**src/rtl/fixed_latency_mul_issue_if.sv**
```systemverilog
// ----------------------------------------------------------------------------
// fixed_latency_mul_issue_if
// Valid/ready/data handshake bundle that carries operand pairs into the
// multiply issue stage.
//   valid  producer -> consumer  data is presented this cycle
//   ready  consumer -> producer  consumer takes data on valid & ready
//   data   producer -> consumer  payload, W bits wide
// Modports: master drives valid/data, slave drives ready.
// ----------------------------------------------------------------------------
interface fixed_latency_mul_issue_if #(
    parameter int unsigned W = 32
) ();
    logic         valid;
    logic         ready;
    logic [W-1:0] data;

    modport master (output valid, output data, input ready);
    modport slave  (input valid, input data, output ready);
endinterface

```
**src/rtl/fixed_latency_mul_issue.sv**
```systemverilog
// ----------------------------------------------------------------------------
// fixed_latency_mul_issue
// Credit-gated issue stage in front of a fixed-latency decoupler. Operand
// pairs {B,A} are accepted on din, multiplied at full width and carried
// through a LATENCY-deep register pipeline with no backpressure. Issue is
// allowed only while a downstream buffer slot is free, so a result can
// never arrive at a full buffer.
// Ports:
//   i_clk         clock, rising edge
//   i_rst         asynchronous reset, active low
//   din           operand handshake (slave side), data = {B, A}
//   i_credit_ret  one pulse per item popped from the downstream buffer
//   o_pipe_valid  result valid, one cycle per accepted operand pair
//   o_pipe_data   full-width product A*B
//   o_credits     free downstream slots
//   o_busy        items in flight or still buffered downstream
//   o_err         sticky: credit returned while the counter was already full
// ----------------------------------------------------------------------------
module fixed_latency_mul_issue #(
    parameter int unsigned A_W     = 16,
    parameter int unsigned B_W     = 16,
    parameter int unsigned LATENCY = 3,
    parameter int unsigned CREDITS = 4,
    parameter int unsigned SIGNED  = 0
) (
    input  logic                         i_clk,
    input  logic                         i_rst,
    fixed_latency_mul_issue_if.slave     din,
    input  logic                         i_credit_ret,
    output logic                         o_pipe_valid,
    output logic [A_W+B_W-1:0]           o_pipe_data,
    output logic [$clog2(CREDITS+1)-1:0] o_credits,
    output logic                         o_busy,
    output logic                         o_err
);
    localparam int unsigned W  = A_W + B_W;
    localparam int unsigned CW = $clog2(CREDITS + 1);
    localparam logic [CW-1:0] CreditsMax = CW'(CREDITS);

    logic [CW-1:0]      r_credits;
    logic               r_err;
    logic [LATENCY-1:0] r_valid;
    logic [W-1:0]       r_data [LATENCY];

    logic         w_ready;
    logic         w_fire;
    logic [W-1:0] w_a_ext;
    logic [W-1:0] w_b_ext;
    logic [W-1:0] w_product;

    // Ready is a function of reset and registered credit state only.
    assign w_ready   = i_rst & (r_credits != '0);
    assign din.ready = w_ready;
    assign w_fire    = din.valid & w_ready;

    // Extending both operands to W bits (sign or zero) and keeping the low W
    // bits of the product gives the exact full-width result in either mode.
    generate
        if (SIGNED != 0) begin : g_signed
            assign w_a_ext = {{B_W{din.data[A_W-1]}}, din.data[A_W-1:0]};
            assign w_b_ext = {{A_W{din.data[W-1]}}, din.data[W-1:A_W]};
        end else begin : g_unsigned
            assign w_a_ext = {{B_W{1'b0}}, din.data[A_W-1:0]};
            assign w_b_ext = {{A_W{1'b0}}, din.data[W-1:A_W]};
        end
    endgenerate

    assign w_product = w_a_ext * w_b_ext;

    // Valid bits: cleared by reset, so in-flight results vanish on reset.
    always_ff @(posedge i_clk or negedge i_rst) begin
        if (!i_rst) begin
            r_valid <= '0;
        end else begin
            r_valid[0] <= w_fire;
            for (int i = 1; i < LATENCY; i++) begin
                r_valid[i] <= r_valid[i-1];
            end
        end
    end

    // Data stages are not reset; contents only matter alongside a valid bit.
    always_ff @(posedge i_clk) begin
        r_data[0] <= w_product;
        for (int i = 1; i < LATENCY; i++) begin
            r_data[i] <= r_data[i-1];
        end
    end

    // Credit counter and sticky overflow flag.
    always_ff @(posedge i_clk or negedge i_rst) begin
        if (!i_rst) begin
            r_credits <= CreditsMax;
            r_err     <= 1'b0;
        end else begin
            unique case ({w_fire, i_credit_ret})
                2'b10: r_credits <= r_credits - CW'(1);
                2'b01: begin
                    if (r_credits == CreditsMax) begin
                        r_err <= 1'b1;
                    end else begin
                        r_credits <= r_credits + CW'(1);
                    end
                end
                default: r_credits <= r_credits;
            endcase
        end
    end

    assign o_pipe_valid = r_valid[LATENCY-1];
    assign o_pipe_data  = r_data[LATENCY-1];
    assign o_credits    = r_credits;
    assign o_busy       = (r_credits != CreditsMax) | (|r_valid);
    assign o_err        = r_err;

endmodule
```
**src/flat_wrapper.sv**
```systemverilog
// flat-port wrapper written by rule: the top's interface ports become plain ports
module fixed_latency_mul_issue_flat 
#(
    parameter int unsigned A_W     = 16,
    parameter int unsigned B_W     = 16,
    parameter int unsigned LATENCY = 3,
    parameter int unsigned CREDITS = 4,
    parameter int unsigned SIGNED  = 0
)
  (i_clk, i_rst, i_credit_ret, o_pipe_valid, o_pipe_data, o_credits, o_busy, o_err, din_valid, din_data, din_ready);
  fixed_latency_mul_issue_if din_i ();
  input  logic i_clk;
  input  logic i_rst;
  input  logic i_credit_ret;
  output logic o_pipe_valid;
  output logic [A_W+B_W-1:0] o_pipe_data;
  output logic [$clog2(CREDITS+1)-1:0] o_credits;
  output logic o_busy;
  output logic o_err;
  input wire logic [$bits(din_i.valid)-1:0] din_valid;
  input wire logic [$bits(din_i.data)-1:0] din_data;
  output wire logic [$bits(din_i.ready)-1:0] din_ready;
  assign din_i.valid = din_valid;
  assign din_i.data = din_data;
  assign din_ready = din_i.ready;
  fixed_latency_mul_issue #(.A_W(A_W), .B_W(B_W), .LATENCY(LATENCY), .CREDITS(CREDITS), .SIGNED(SIGNED)) u_core (.i_clk(i_clk), .i_rst(i_rst), .din(din_i), .i_credit_ret(i_credit_ret), .o_pipe_valid(o_pipe_valid), .o_pipe_data(o_pipe_data), .o_credits(o_credits), .o_busy(o_busy), .o_err(o_err));
endmodule
```
**config.mk**
```make
export PLATFORM = ihp-sg13g2
export DESIGN_NAME = fixed_latency_mul_issue_flat
export DESIGN_NICKNAME = d
export VERILOG_FILES = /design/src/rtl/fixed_latency_mul_issue_if.sv /design/src/rtl/fixed_latency_mul_issue.sv /design/src/flat_wrapper.sv
export SDC_FILE = /design/constraint.sdc
export NUM_CORES = 1
export LEC_CHECK = 0
export ABC_AREA = 0
export BUFFER_PORTS_ARGS = -buffer_cell sg13g2_buf_2
export CORE_ASPECT_RATIO = 0.75
export CORE_UTILIZATION = 45
export CTS_BUF_LIST = sg13g2_buf_16
export CTS_CLUSTER_DIAMETER = 80
export CTS_CLUSTER_SIZE = 8
export DETAILED_ROUTE_END_ITERATION = 7
export PLACE_DENSITY_LB_ADDON = 0.08
export RECOVER_POWER = 25
export SLEW_MARGIN = 10
export SYNTH_ARGS = -nofsm -noshare
export SYNTH_HDL_FRONTEND = slang
export SYNTH_SLANG_ARGS = --single-unit
```
**constraint.sdc**
```tcl
create_clock -name i_clk -period 4.2 [get_ports i_clk]
set_input_delay 0.21 -clock i_clk [delete_from_list [all_inputs] [get_ports i_clk]]
set_output_delay 0.21 -clock i_clk [all_outputs]
set_load 0.01 [all_outputs]
```
==> results.toml <==
[status]
status = "complete, but fails checks"
violations = "fanout limit, setup timing"

[worst_setup_path]
path_class = "in2reg"
slowest_delay_ps = 260
cpMostUsedCell = "buf_1"
path_max_fanout = 4
cp_data_required_time_ps = 4300
cp_slowest_cell = "a221oi_1"
endpoint_kind = "register"
startpoint_type = "input port"
arrival_ps = 4500

[timing]
slew_violations = 0
fin_crit_ps = 4400
fin_skew_ps = 14.0
worstMarginPinSlew_ps = 360
finalSetupViolCount = 2
hold_viol = 0
layout_setup_ws_ps = -204
slew_headroom_pct = 85.6
finalCritPeriodShare_pct = 105
fmax_ghz = 0.227
rsz0062_at_grt = "true"
drv_fanout = 1

[floorplan]
die_w_um = 315
tap_cells = 0
rows = 55
die_h_um = 245
design.core.area_mm2 = 0.0581
dieArea_mm2 = 0.0772
ios = 75
start_util_pct = 45.6

[synthesis]
synth.distinct_cells = 37
synth_seq_cells = 103
synth_cells = 2213
ys_seq_area_share_pct = 19.1
synth_warnings = 2
postSynthAreaPerCell_um2 = 12.0
mappedNetlistArea_mm2 = 0.0265

[power]
power.internal_mw = 6.14
seq_power_share_pct = 20.9
power_frac_comb_pct = 70.1
p_sw_mw = 4.18
switching_share_pct = 40.5
clockPowerShare_pct = 9.0
power_density_mw_per_mm2 = 317
peakVddDrop_v = 0.0144
leakage_nw = 1750

[clock_network]
cts_max_path_buffers = 2
clock_sinks = 103
cts_tree = "done"
cts_hold_buf = 0
htreeDepth = 4
insertion_delay_ps = 230
clockRootBuffer = "buf_16"
clk_pin_slew_ps = 30
numCtsBuffers = 17

[final_layout]
diodes = 0
nets = 2915
area_delta_synth_final_pct = 23.1
layout_common_cells = "buf_1, nand2_1, xnor2_1, o21ai_1, nor2_1"
fin_cells = 2886
layout.cells.most_common = "buf_1"
layout-drive-gt1-share_pct = 8.49

[route]
routedWlPerCell_um = 20.4
first_pass_iters = 5
dr_wl_metal4_mm = 2.34
routed_wl_mm = 58.8
wl_metal3_mm = 26.9
drcViolationCount = 0
ant_nets = 0
drtIter0Drc = 923
wl_metal2_mm = 29.5
viasPerCell = 5.53
vias = 15973

[global_route]
grt_use_metal4_pct = 0.229
antenna_found_initial = 0
grt_util_all_layers_pct = 9.57
grt_pass1_vias = 15263
grt_pass1_wl_mm = 91.0
grtUsagemetal2_pct = 22.0
grt-busiest-layer = "Metal2"
grt_start_max_net_pins = 17
grt.overflow.total = 0
metal3_usage_pct = 16.5

[place]
io_buffer_count = 74
numPlacedInstances = 2740
dpl.hpwl_mm = 47.3
gp_congestion = 0.450
preCtsSetupSlack_ps = -539

[hold_path]
hold_path_class = "reg2reg"

[job]
maxCapViolCount = 0
area by class of cell:
type,count,area [um2]
tie,96,697
inverter,59,323
sequential,103,5050
timing repair buffer,777,6580
fill,3466,25500
clock buffer,17,771
clock inverter,9,49.0
multi-input combinational,1825,19100
stage by stage:
stage / cell area (um2) / hold slack, ps / utilization (%) / setup TNS [ps] / total power, mW
after CTS: 31000 / 111 / 53.4 / 0 / 9.58
final: 32600 / 180 / 56.1 / -235 / 10.3
after global placement: 30100 / 184 / 51.8 / -1040 / 8.34
after floorplan: 27200 / 184 / - / 0 / 6.78
after detailed placement: 30100 / 184 / 51.9 / -3010 / 8.50
after global routing: 32600 / 138 / 56.1 / -1790 / 11.3
flip-flops by register name, summed over array words and instances, names as in the netlist:
register          flops
u_core.r_data        96
u_core.o_err          1
u_core.o_credits      3
u_core.r_valid        3
final timing paths:
check                                                 from                              end  slack, ps  cells past startpoint
max                                           din_data[22]     u_core.r_data[0][12]$_DFF_P_       -200                     47
min                           u_core.r_data[0][26]$_DFF_P_     u_core.r_data[0][58]$_DFF_P_        180                      0
min in group asynchronous                            i_rst      u_core.r_valid[2]$_DFF_PN0_        380                      2
max reg2reg                u_core.o_credits[2]$_DFFE_PN1P_  u_core.o_credits[1]$_DFFE_PN0P_       3190                      7
max in group asynchronous                            i_rst      u_core.r_valid[1]$_DFF_PN0_       3790                      2
min reg2reg                   u_core.r_data[0][26]$_DFF_P_     u_core.r_data[0][58]$_DFF_P_        180                      0
power groups by stage:
| stage | sequential, mW | clock [mW] | combinational, mW |
|---|---|---|---|
| floorplan | 2.15 | 0 | 4.63 |
| global placement | 2.17 | 0 | 6.17 |
| detailed placement | 2.17 | 0 | 6.33 |
| CTS | 2.16 | 0.966 | 6.45 |
| global route | 2.19 | 1.01 | 8.07 |
| finish | 2.16 | 0.925 | 7.24 |
worst max-delay path, delay by kind of cell:
kind / cells / cell delay, ps
and+or+nand+nor: 3 / 420
xor gates and xnor gates: 4 / 520
buffers and inverters: 36 / 2710
AOI/OAI and AO/OA: 4 / 650
cell families (layout without fill, tap and decap cells):
kind of cell | Yosys count | count (layout) | synth area share (%)
AOI/OAI and AO/OA | 473 | 473 | 17.9
xor gates and xnor gates | 446 | 446 | 24.5
buffers and inverters | 284 | 862 | 9.44
DFF | 103 | 103 | 19.1
muxes | 10 | 10 | 0.685
other | 1 | 96 | 0.0274
and+or+nand+nor | 896 | 896 | 28.4
layer usage:
| metal | share of wire (%) | vias up |
|---|---|---|
| Metal1 | - | 8579 |
| Metal2 | 50 | 6972 |
| Metal4 | 4.0 | 3 |
| Metal5 | 0.022 | - |
| Metal3 | 46 | 419 |
Yosys cell counts, drive strengths merged:
master | number | share of area [%]
a21o | 43 | 2.1
a21oi | 125 | 4.4
a221oi | 29 | 1.6
a22oi | 59 | 2.4
and2 | 73 | 2.5
and3 | 10 | 0.48
and4 | 10 | 0.55
buf | 225 | 8.2
dfrbpq | 103 | 19
inv | 59 | 1.2
mux2 | 10 | 0.69
nand2 | 364 | 10
nand2b | 46 | 1.6
nand3 | 45 | 1.5
nand3b | 10 | 0.48
nand4 | 40 | 1.6
nor2 | 140 | 3.8
nor2b | 37 | 1.3
nor3 | 33 | 1.2
nor4 | 13 | 0.66
o21ai | 217 | 7.4
or2 | 66 | 2.3
or3 | 6 | 0.29
or4 | 3 | 0.16
tiehi | 1 | 0.027
xnor2 | 342 | 19
xor2 | 104 | 5.7
timing repair:
item                                    CTS  global route
gates resized for setup                   2           127
endpoints found under the setup margin    6             9
pin swaps                                11           124
setup buffers                             8           113
Power figures use the tool's default switching activity.
